==> src/rtl/cga_intr_sync.sv <==
// Interrupt/error input conditioning: 2-flop synchronizers, glitch filters on bus interrupt
// lines, sticky error flags with strobe clear. Optional parity event counter: CGA_INTR_SYNC_EVCNT_EN.
module cga_intr_sync #(
  parameter int FILT_LEN = 3
) (
  input  logic       MCLK,
  input  logic       RESETN,
  input  logic       BINT10N,
  input  logic       BINT11N,
  input  logic       BINT12N,
  input  logic       BINT13N,
  input  logic       BINT15N,
  input  logic       POWFAILIN_N,
  input  logic       PARERRIN_N,
  input  logic       IOXERRIN_N,
  input  logic       CLRSTB,
  input  logic [2:0] CLRSEL,
  output logic       BINT10N_O,
  output logic       BINT11N_O,
  output logic       BINT12N_O,
  output logic       BINT13N_O,
  output logic       BINT15N_O,
  output logic       POWFAILN,
  output logic       PARERRN,
  output logic       IOXERRN,
  output logic       CLRACK,
  output logic       ANYN,
  output logic [7:0] PARCNT
);

  localparam logic [2:0] FILT_LAST = 3'(FILT_LEN - 1);

  // Error vectors are ordered to match CLRSEL: [0] power-fail, [1] parity, [2] IO error.
  logic [4:0] bint_in, bint_sync_p0, bint_sync_p1, bint_out;
  logic [2:0] err_in, err_sync_p0, err_sync_p1, err_hist_p2, err_flag;
  logic [2:0] err_fall, err_clr;
  logic [2:0] filt_cnt [5];
  logic       clr_ack;

  assign bint_in = {BINT15N, BINT13N, BINT12N, BINT11N, BINT10N};
  assign err_in  = {IOXERRIN_N, PARERRIN_N, POWFAILIN_N};

  // Stage p0/p1: two-flop synchronizers
  always_ff @(posedge MCLK or negedge RESETN) begin
    if (!RESETN) begin
      bint_sync_p0 <= '1;
      bint_sync_p1 <= '1;
      err_sync_p0  <= '1;
      err_sync_p1  <= '1;
    end else begin
      bint_sync_p0 <= bint_in;
      bint_sync_p1 <= bint_sync_p0;
      err_sync_p0  <= err_in;
      err_sync_p1  <= err_sync_p0;
    end
  end

  // Stage p2: level filters; output follows only after FILT_LEN consecutive differing samples
  always_ff @(posedge MCLK or negedge RESETN) begin
    if (!RESETN) begin
      bint_out <= '1;
      for (int i = 0; i < 5; i++) filt_cnt[i] <= '0;
    end else begin
      for (int i = 0; i < 5; i++) begin
        if (bint_sync_p1[i] == bint_out[i]) begin
          filt_cnt[i] <= '0;
        end else if (filt_cnt[i] == FILT_LAST) begin
          bint_out[i] <= bint_sync_p1[i];
          filt_cnt[i] <= '0;
        end else begin
          filt_cnt[i] <= filt_cnt[i] + 3'd1;
        end
      end
    end
  end

  // A still-active power-fail source blocks its own clear.
  assign err_fall = err_hist_p2 & ~err_sync_p1;
  assign err_clr  = (CLRSTB ? CLRSEL : 3'b000) & {2'b11, err_sync_p1[0]};

  // Stage p2: edge history, sticky flags (set beats clear), clear acknowledge
  always_ff @(posedge MCLK or negedge RESETN) begin
    if (!RESETN) begin
      err_hist_p2 <= '1;
      err_flag    <= '1;
      clr_ack     <= 1'b0;
    end else begin
      err_hist_p2 <= err_sync_p1;
      clr_ack     <= CLRSTB;
      for (int i = 0; i < 3; i++) begin
        if (err_fall[i])     err_flag[i] <= 1'b0;
        else if (err_clr[i]) err_flag[i] <= 1'b1;
      end
    end
  end

`ifdef CGA_INTR_SYNC_EVCNT_EN
  logic [7:0] par_cnt;

  function automatic logic [7:0] sat_inc(input logic [7:0] v);
    return (v == 8'hFF) ? v : v + 8'd1;
  endfunction

  always_ff @(posedge MCLK or negedge RESETN) begin
    if (!RESETN)          par_cnt <= '0;
    else if (err_fall[1]) par_cnt <= sat_inc(par_cnt);
  end

  assign PARCNT = par_cnt;
`else
  assign PARCNT = 8'd0;
`endif

  assign {BINT15N_O, BINT13N_O, BINT12N_O, BINT11N_O, BINT10N_O} = bint_out;
  assign {IOXERRN, PARERRN, POWFAILN} = err_flag;
  assign CLRACK = clr_ack;
  assign ANYN   = &{bint_out, err_flag};

endmodule

==> config.mk <==
export PLATFORM = asap7
export DESIGN_NAME = cga_intr_sync
export DESIGN_NICKNAME = d
export VERILOG_FILES = /design/src/rtl/cga_intr_sync.sv
export SDC_FILE = /design/constraint.sdc
export NUM_CORES = 1
export LEC_CHECK = 0
export BUFFER_PORTS_ARGS = -buffer_cell BUFx2_ASAP7_75t_R
export CELL_PAD_IN_SITES_DETAIL_PLACEMENT = 1
export CELL_PAD_IN_SITES_GLOBAL_PLACEMENT = 1
export CORE_MARGIN = 3
export CORE_UTILIZATION = 35
export CORNER = TC
export DETAILED_ROUTE_END_ITERATION = 6
export HOLD_SLACK_MARGIN = 2.0
export PLACE_DENSITY_LB_ADDON = 0.1
export RECOVER_POWER = 100
export SETUP_SLACK_MARGIN = 2.0
export SYNTH_ARGS = -nofsm -noshare
export SYNTH_HDL_FRONTEND = slang
export SYNTH_SLANG_ARGS = --single-unit
==> constraint.sdc <==
# times in ps, capacitances in fF
create_clock -name MCLK -period 212 [get_ports MCLK]
set_input_delay 42.4 -clock MCLK [delete_from_list [all_inputs] [get_ports MCLK]]
set_output_delay 42.4 -clock MCLK [all_outputs]
set_load 1 [all_outputs]
==> results of run 1 <==
==> layer usage <==
metal | up-vias | wire [um] | GRT usage (%)
M2 | 916 | 167 | 5.50
M5 | 0 | 27 | 1.31
M3 | 61 | 283 | 6.65
M6 | 0 | 0 | 0
M1 | 639 | - | -
M7 | - | 0 | 0
M4 | 26 | 40 | 1.66
==> cell usage after synthesis <==
library cell   n  share of area [%]
OR5x1          1               0.47
AND2x2         6                2.1
AND4x1         5                2.0
BUFx2          8                2.3
XOR2x2         5                3.2
OA21x2         7                2.9
TIEHIx1        1               0.17
AOI21x1        5                2.3
INVx1         35                6.1
AO21x1         9                3.1
INVx2          1               0.23
OA211x2        5                2.3
TIELOx1        1               0.17
OR3x1         10                3.5
AND3x1        10                3.5
OR4x1          1               0.41
DFFASRHQNx1   43                 65
==> logic make-up after synthesis <==
| kind of cell | Yosys count | synth area share, % |
|---|---|---|
| AO/OA/AOI/OAI | 26 | 10.7 |
| XOR/XNOR | 5 | 3.20 |
| buffers and inverters | 44 | 8.68 |
| flip-flops | 43 | 65.1 |
| other | 2 | 0.349 |
| AND/OR/NAND/NOR | 33 | 12.0 |
==> worst max-delay path, delay by kind of cell (launching register included) <==
kind	cells	cell delay (ps)
flops	1	67
simple gates	2	84
buf+inv	2	26
==> cell type report <==
cell class	instances	area, um^2
well taps	60	1.75
tie cells	51	2.23
multi-input cells	64	6.47
fillers	476	34.8
clock buffers	6	0.437
flip-flops and latches	43	16.3
inverters	36	1.69
repair buffers	59	4.53
==> flip-flops by register name, summed over array words and instances, names as in the netlist <==
name and flops:
CLRACK 1, err_flag 3, bint_out 5, err_sync_p0 3, filt_cnt 15, err_hist_p2 3, bint_sync_p0 5, bint_sync_p1 5
err_sync_p1 3
==> timing repair <==
action                                 CTS  global route
gates resized for setup                 15             2
hold buffers                            20             1
cloned                                   0             0
endpoints found under the hold margin   18             1
pin swaps                                1             0
setup buffers                            6             3
setup endpoints to repair                7             9
==> through the flow <==
stage / total power, mW / setup TNS (ps) / worst slack [ps]
after floorplan: 0.503 / 0 / 9.41
after global placement: 0.570 / 0 / 1.61
after detailed placement: 0.580 / -0.493 / -0.493
after CTS: 0.713 / -72.5 / -65.6
after global routing: 0.735 / -124 / -71.5
final: 0.702 / -61.6 / -60.2
==> report_power, final <==
group	internal, mW	total (mW)	leakage [nW]	switching (mW)
combinational	0.157	0.282	12.1	0.125
clock	0.0289	0.0992	0.409	0.0702
sequential	0.272	0.320	7.36	0.0483
==> path summary, 6_finish.rpt <==
kind | from | to | slack, ps
min | RESETN | filt_cnt[11] | 16
max in group asynchronous | RESETN | bint_out[1] | 51
min in group MCLK | BINT13N | bint_sync_p0[3] | 17
max | err_flag[1] | ANYN | -60
min reg2reg | bint_sync_p0[0] | bint_sync_p1[0] | 41
max reg2reg | bint_out[3] | filt_cnt[3] | 8
==> cell usage in the layout, fill, tap and decap left out, drive strengths merged <==
cell type  synthesis  layout
XOR2               5       5
BUF                8      65
AO21               9       9
TIEHI              1      43
AOI21              5       5
OA21               7       7
OR5                1       1
OA211              5       5
AND4               5       5
OR3               10      10
TIELO              1       8
AND2               6       6
OR4                1       1
AND3              10      10
DFFASRHQN         43      43
INV               36      36
==> reports/metrics.yaml, run 1 <==
run_status: "complete, but fails checks"
violations_in_the_final_reports: "setup timing"
power_per_cell_area_nw_per_um2: 21000
ys_seq_area_share_pct: 65.1
hold_path_class: "in2async"
rsz0062_at_grt: "yes"
ctsRootBufferMaster: "BUFx2"
fin_ws_ps: -60.2
mappedNetlistArea_um2: 25.0
place.port_buffers: 23
globalRoute.totalOverflow: 0
grt_first_pass_wirelength_um: 826
number_of_cts_inserted_buffers: 5
clock_latency_ps: 53
number_of_vias_per_cell: 5.15
coreArea_um2: 68.2
post-route-drc-count: 0
grt_pass1_vias: 1733
yosys_warns: 1
clock_pin_slew_reported_for_the_worst_setup_and_hold_paths_after_clock_tree_synthesis_ps: 36
clock_sinks: 43
cp.arrival_ps: 230
post_route_standard_cell_area_excluding_fillers_um2: 33.4
cell_with_the_largest_stage_delay_on_the_worst_path: "DFFASRHQNx1"
critPathCaptureType: "output port"
final_layout_size_suffix_gt1_share_pct: 36.7
worst_ep_required_time_ps: 170
timing_hold_violations_final: 0
period_minus_slack_ps: 272
grt_usage_pct: 3.11
maxSlewHeadroom_pct: 54.0
syn-mean-instance-area_um2: 0.164
cell_area_after_placement_um2: 30.8
maxSlewViolCount: 0
synth_to_layout_area_growth_pct: 33.5
hold-worst-slack_ps: 16.4
max_freq_mhz: 3670
layoutNonFillerInstCount: 319
power_leakage_nw: 19.9
yosys_register_bits: 43
hpwlAfterDp_um: 404
crit_path_cell_trace: "OR4x1 -> OR5x1 -> INVx2 -> BUFx3"
num-nets-final: 274
sort_of_element_at_the_start_of_the_critical_path: "flop"
ir_drop_uv: 3930
die-area_um2: 209
post_drt_wl_per_cell_um: 1.62
synth_cell_types: 17
final_min_period_over_clock_period_pct: 128
finalClockSkew_ps: 4.33
tritoncts: "built"
routed-via-count: 1642
timing_worst_setup_path_type: "reg2out"
syn-instance-count: 153
die_h_um: 14.5
max_stage_delay_ps: 67
wl_um: 518
io_pins: 32
finalSetupViolCount: 2
layout.core_utilization_pct: 49.0
drt.antenna.violating_nets: 0
numPlacedInstances: 285
iteration_count_of_the_initial_detailed_routing_pass: 2
h-tree-depth: 2
gp_congestion: 0.513
initial_core_util_pct: 36.7
max_cap_violations: 0
rows: 30
antenna-diode-count: 0
tightest_slew_ps: 147
cts_buffer_depth: 2
grt_max_degree: 28
detailedRoute.firstIterationViolations: 13
ff2ff_path_depth: 5
critical_path.max_fanout: 2
die-width_um: 14.5
(Power assumes the default switching activity.)
==> run 2, diff against run 1 <==
--- a/config.mk
+++ b/config.mk
@@ -8,12 +8,12 @@
 export BUFFER_PORTS_ARGS = -buffer_cell BUFx2_ASAP7_75t_R
 export CELL_PAD_IN_SITES_DETAIL_PLACEMENT = 1
 export CELL_PAD_IN_SITES_GLOBAL_PLACEMENT = 1
-export CORE_MARGIN = 3
+export CORE_MARGIN = 1
 export CORE_UTILIZATION = 35
 export CORNER = TC
 export DETAILED_ROUTE_END_ITERATION = 6
 export HOLD_SLACK_MARGIN = 2.0
-export PLACE_DENSITY_LB_ADDON = 0.1
+export PLACE_DENSITY = 0.74
 export RECOVER_POWER = 100
 export SETUP_SLACK_MARGIN = 2.0
 export SYNTH_ARGS = -nofsm -noshare
==> run 2 against run 1 <==
Compared with the run above:
- non-clock buffer count is 2 higher
- highest routed layer unchanged
- global-route usage up 1.9 points
- combinational power rose by 2%
- via count rose by 2.3%
- wire length decreased by 19%
- critical path type unchanged
- cell count is 1.9% higher
- the flow still finishes with violations (setup timing)
- register-to-register slack better by 16 ps
- sequential power about the same
- hold slack got worse by 10 ps
- die area decreased by 48%
- sequential share of layout area shrank 0.94 points
- critical path depth stayed put
==> reports/metrics.yaml, run 2 (synthesized netlist as in run 1, its figures left out) <==
run_status: "complete, but fails checks"
violations_in_the_final_reports: "setup timing"
die-width_um: 10.5  # -28%
globalRoute.totalOverflow: 0  # unchanged
clock_pin_slew_reported_for_the_worst_setup_and_hold_paths_after_clock_tree_synthesis_ps: 38  # +2 ps
grt_max_degree: 22  # -21%
grt_pass1_vias: 1640  # -5.4%
timing_worst_setup_path_type: "reg2out"
preCtsSetupSlack_ps: 0.935  # +1.43 ps
clock_latency_ps: 54  # about the same
place.port_buffers: 23  # unchanged
hold_path_class: "in2async"
io_pins: 32  # unchanged
antenna-diode-count: 0  # unchanged
final_cell_mix: "BUFx2 (46), DFFASRHQNx1 (43), TIEHIx1 (43)"
grt_usage_pct: 5.01  # +1.9 points
max_freq_mhz: 3670  # -0.23%
finalClockSkew_ps: 5.00  # +0.670 ps
die_h_um: 10.5  # -28%
iteration_count_of_the_initial_detailed_routing_pass: 2  # unchanged
period_minus_slack_ps: 273  # +0.622 ps
maxSlewViolCount: 0  # unchanged
fin_ws_ps: -60.8  # -0.622 ps
die-area_um2: 109  # -48%
finalSetupViolCount: 4  # +2
tightest_slew_ps: 113  # -34.6 ps
routed-via-count: 1679  # +2.3%
critical_path.n_buffers_inverters: 2  # unchanged
grt_first_pass_wirelength_um: 707  # -14%
route.top_layer_used: "M5"
final_min_period_over_clock_period_pct: 129  # +0.29 points
cp.arrival_ps: 230  # about the same
power_leakage_nw: 20.8  # +4.9%
cts_buffer_depth: 2  # unchanged
post_drt_wl_per_cell_um: 1.30  # -20%
max_ffs_per_register: 15  # unchanged
fillCellCount: 478  # +0.42%
synth_to_layout_area_growth_pct: 36.1
power_per_cell_area_nw_per_um2: 21500  # +2.5%
drt.antenna.violating_nets: 0  # unchanged
critPathCaptureType: "output port"
clock_sinks: 43  # unchanged
cpLargestDelayFamily: "simple AND/OR/NAND/NOR gates"
coreArea_um2: 70.5  # +3.3%
max_cap_violations: 0  # unchanged
ctsRootBufferMaster: "BUFx2"
m3RoutedLength_um: 215  # -24%
rows: 31  # +3.3%
detailedRoute.firstIterationViolations: 28  # +15
tritoncts: "built"
worst_ep_required_time_ps: 170  # about the same
gp_congestion: 0.515  # +0.29%
wirelength_m2_um: 157  # -6.0%
maxSlewHeadroom_pct: 64.8  # +11 points
top_register: "filt_cnt"
initial_core_util_pct: 35.5  # -1.2 points
wl_um: 422  # -19%
h-tree-depth: 2  # unchanged
rsz0062_at_grt: "yes"
final_layout_size_suffix_gt1_share_pct: 38.4  # +1.7 points
sort_of_element_at_the_start_of_the_critical_path: "flop"
number_of_cts_inserted_buffers: 5  # unchanged
max_stage_delay_ps: 67  # about the same
crit_path_cell_trace: "OR4x1 -> OR5x1 -> INVx2 -> BUFx3"
cell_with_the_largest_stage_delay_on_the_worst_path: "DFFASRHQNx1"
sum_of_negative_setup_slack_ps: -63.1  # -1.50 ps
hpwlAfterDp_um: 319  # -21%
num-nets-final: 276  # +0.73%
critical_path.max_fanout: 2  # unchanged
detailroute.wirelength.m4_um: 33  # -18%
post-route-drc-count: 0  # unchanged
layout_commonest_cell: "BUFx2"
number_of_vias_per_cell: 5.17  # +0.37%
timing_hold_violations_final: 0  # unchanged
ir_drop_uv: 4510  # +15%
## run 2: cell count changes in the layout (fill, tap and decap cells not counted)
cell / delta
INVx1: -2
BUFx3: +10
BUFx2: -7
BUFx10: +1
INVx2: +2
## run 2: timing repair
| item | CTS | global route |
|---|---|---|
| resized for setup | 17 | 2 |
| hold buffers | 20 | 1 |
| setup endpoints to repair | 7 | 9 |
| gates cloned | 0 | 0 |
| setup buffers | 10 | 3 |
| endpoints found under the hold margin | 18 | 1 |
## run 2: path summary, 6_finish.rpt
path,start,to,slack [ps],depth (start not counted)
min in group MCLK,BINT13N,bint_sync_p0[3],16,3
max in group asynchronous,RESETN,bint_sync_p0[4],93,4
hold / removal,RESETN,bint_sync_p1[3],6,3
setup reg to reg,bint_out[3],filt_cnt[3],25,4
hold reg to reg,err_sync_p0[1],err_sync_p1[1],42,1
setup / recovery,bint_out[2],ANYN,-61,4
## run 2: layout make-up
class	count	area, um^2	area share, %
sequential	43	16.3	47.8
multi-input combinational	64	6.47	19.0
timing repair buffer	61	4.83	14.2
tie	51	2.23	6.55
tap	62	1.81	5.31
inverter	36	1.72	5.05
clock buffer	8	0.714	2.10
## run 2: tightest hold or removal path, cell delays in order
cell and delay (ps):
BUFx2 13, BUFx2 15, BUFx2 22
## run 2: per-layer routing
layer | track usage, % | vias up
M1 | - | 645
M2 | 10.2 | 934
M3 | 10.5 | 79
M4 | 2.09 | 21
M5 | 1.64 | 0
M6 | 0 | 0
M7 | 0 | -
## run 2: through the flow
| step | hold slack (ps) | instance area (um^2) | power [mW] | util [%] | instances |
|---|---|---|---|---|---|
| after floorplan | 15.7 | 27.2 | 0.503 | - | 202 |
| after global placement | 46.7 | 30.9 | 0.571 | 43.8 | 287 |
| after detailed placement | 47.4 | 30.9 | 0.576 | 43.8 | 287 |
| after CTS | 3.90 | 34.0 | 0.738 | 48.2 | 322 |
| after global routing | 4.86 | 34.1 | 0.763 | 48.3 | 325 |
| final | 6.37 | 34.1 | 0.734 | 48.3 | 325 |
## run 2: report_power, final
| part | switching (mW) | internal (mW) |
|---|---|---|
| logic | 0.123 | 0.165 |
| registers | 0.0487 | 0.272 |
| clock network | 0.0730 | 0.0530 |
| total | 0.244 | 0.489 |
==> run 3, diff against run 2 <==
--- a/config.mk
+++ b/config.mk
@@ -8,6 +8,7 @@
 export BUFFER_PORTS_ARGS = -buffer_cell BUFx2_ASAP7_75t_R
 export CELL_PAD_IN_SITES_DETAIL_PLACEMENT = 1
 export CELL_PAD_IN_SITES_GLOBAL_PLACEMENT = 1
+export CORE_ASPECT_RATIO = 0.5
 export CORE_MARGIN = 1
 export CORE_UTILIZATION = 35
 export CORNER = TC
==> run 3 against run 2 <==
Compared with the run above:
- the run still ends with setup timing unresolved
- total power fell by 0.57%
- core utilization rose by 0.44 points
- wire length fell by 0.47%
- maximum frequency fell by 0.42%
- first-iteration DRC count fell by 18%
- sequential share of layout area rose by 1.6 points
- clock-buffer cell count fell by 2
- die area rose by 1.9%
- combinational power barely moved
- cell count fell by 7.7%
- global-route usage fell by 0.18 points
- largest cell class unchanged
==> reports/metrics.yaml, run 3 (synthesized netlist as in run 1, its figures left out) <==
die_h_um: 7.98  # -24%
max_ffs_per_register: 15  # unchanged
num-nets-final: 272  # -1.4%
coreArea_um2: 67.7  # -4.0%
preCtsSetupSlack_ps: 1.28  # +0.349 ps
timing_hold_violations_final: 0  # unchanged
detailedRoute.firstIterationViolations: 23  # -18%
violations_in_the_final_reports: "setup timing"
number_of_cts_inserted_buffers: 5  # unchanged
iteration_count_of_the_initial_detailed_routing_pass: 3  # +1
die-width_um: 14.0  # +33%
critical_path.max_fanout: 2  # unchanged
layout.area.seq_um2: 16.3  # unchanged
clock_latency_ps: 56  # +3 ps
final_min_period_over_clock_period_pct: 129  # +0.54 points
clock_pin_slew_reported_for_the_worst_setup_and_hold_paths_after_clock_tree_synthesis_ps: 25  # -13 ps
crit_path_cell_trace: "OR4x1 -> OR5x1 -> INVx2 -> BUFx3"
synth_to_layout_area_growth_pct: 31.8
top_register: "filt_cnt"
post_route_standard_cell_area_excluding_fillers_um2: 33.0  # -3.2%
globalRoute.totalOverflow: 0  # unchanged
power_per_cell_area_nw_per_um2: 22100  # +2.7%
clock_sinks: 43  # unchanged
initial_core_util_pct: 37.0  # +1.5 points
sort_of_element_at_the_start_of_the_critical_path: "flop"
cell_area_after_placement_um2: 30.1  # -2.6%
antenna-diode-count: 0  # unchanged
finalSetupViolCount: 4  # unchanged
rsz0062_at_grt: "yes"
gp_congestion: 0.531  # +3.2%
combined_area_of_the_multi_input_logic_cells_um2: 6.47  # unchanged
post-route-drc-count: 0  # unchanged
fillCellCount: 450  # -5.9%
ir_drop_uv: 6190  # +37%
tritoncts: "built"
sum_of_negative_setup_slack_ps: -69.3  # -6.25 ps
grt_max_degree: 39  # +77%
max_cap_violations: 0  # unchanged
grt_usage_pct: 4.84  # -0.18 points
run_status: "complete, but fails checks"
tightest_slew_ps: 201  # +88.8 ps
worst_ep_required_time_ps: 170  # about the same
hpwlAfterDp_um: 304  # -4.7%
period_minus_slack_ps: 274  # +1.14 ps
critPathCaptureType: "output port"
routed-via-count: 1641  # -2.3%
timing_worst_setup_path_type: "reg2out"
grt_first_pass_wirelength_um: 707  # unchanged
fin_ws_ps: -62.0  # -1.14 ps
max_stage_delay_ps: 64  # -3 ps
rows: 21  # -32%
post_drt_wl_per_cell_um: 1.40  # +7.8%
h-tree-depth: 2  # unchanged
cp.arrival_ps: 232  # about the same
grt_pass1_vias: 1649  # +0.55%
finalClockSkew_ps: 3.77  # -1.23 ps
ctsRootBufferMaster: "BUFx4"
maxSlewHeadroom_pct: 37.1  # -28 points
max_freq_mhz: 3650  # -0.42%
drt.antenna.violating_nets: 0  # unchanged
die-area_um2: 111  # +1.9%
power_leakage_nw: 20.2  # -3.3%
place.port_buffers: 23  # unchanged
wl_um: 420  # -0.47%
io_pins: 32  # unchanged
number_of_vias_per_cell: 5.47  # +5.9%
final_layout_size_suffix_gt1_share_pct: 36.8  # -1.6 points
cell_with_the_largest_stage_delay_on_the_worst_path: "DFFASRHQNx1"
final_cell_mix: "DFFASRHQNx1 (43), TIEHIx1 (43), BUFx2 (41)"
hold_path_class: "in2reg"
maxSlewViolCount: 0  # unchanged
cts_buffer_depth: 2  # unchanged
## run 3: cell type report
type                    instances  area share, %
multi-input cells              64           19.6
well taps                      42           3.71
clock inverters                 1          0.221
clock buffers                   6           1.77
inverters                      36           5.17
repair buffers                 57           13.3
flip-flops and latches         43           49.4
tie cells                      51           6.76
## run 3: metrics by stage
step | hold slack (ps) | total power [mW] | util, % | cells
2_1_floorplan | 15.7 | 0.503 | - | 202
3_3_place_gp | 46.7 | 0.567 | 44.5 | 265
3_5_place_dp | 47.3 | 0.574 | 44.5 | 265
4_1_cts | 4.73 | 0.731 | 48.4 | 296
5_1_grt | 2.86 | 0.759 | 48.8 | 300
6_report | 5.41 | 0.730 | 48.8 | 300
## run 3: repair_timing
| item | CTS | global route |
|---|---|---|
| endpoints found under the hold margin | 14 | 0 |
| setup buffers | 6 | 6 |
| pin swaps | 0 | 0 |
| gates resized for setup | 11 | 5 |
| endpoints found under the setup margin | 6 | 8 |
| hold buffers | 19 | 0 |
## run 3: final timing paths
check | slack, ps | cells past startpoint | to | startpoint
min in group asynchronous | 13 | 3 | bint_sync_p0[4] | RESETN
max reg2reg | 22 | 4 | filt_cnt[9] | bint_out[1]
max in group asynchronous | 69 | 3 | bint_sync_p0[2] | RESETN
min reg2reg | 46 | 1 | err_sync_p1[0] | err_sync_p0[0]
min | 5 | 2 | CLRACK | CLRSTB
max | -62 | 4 | ANYN | bint_out[2]
## run 3: critical path, delay by kind of cell, from the launching register on
family	cells	cell delay, ps
DFF	1	64
buffers and inverters	2	26
and+or+nand+nor	2	85
## run 3: per-layer routing
layer  track usage, %  vias to the layer above  wire [um]
M3               9.91                       83        216
M7                  0                        -          0
M5               2.28                        0         22
M4               1.96                       24         32
M6                  0                        0          0
M2               9.63                      898        149
M1                  -                      636          -
## run 3: report_power, final
| part | total [mW] | switching (mW) | internal (mW) |
|---|---|---|---|
| clock network | 0.125 | 0.0756 | 0.0495 |
| logic | 0.284 | 0.123 | 0.160 |
| registers | 0.321 | 0.0480 | 0.273 |
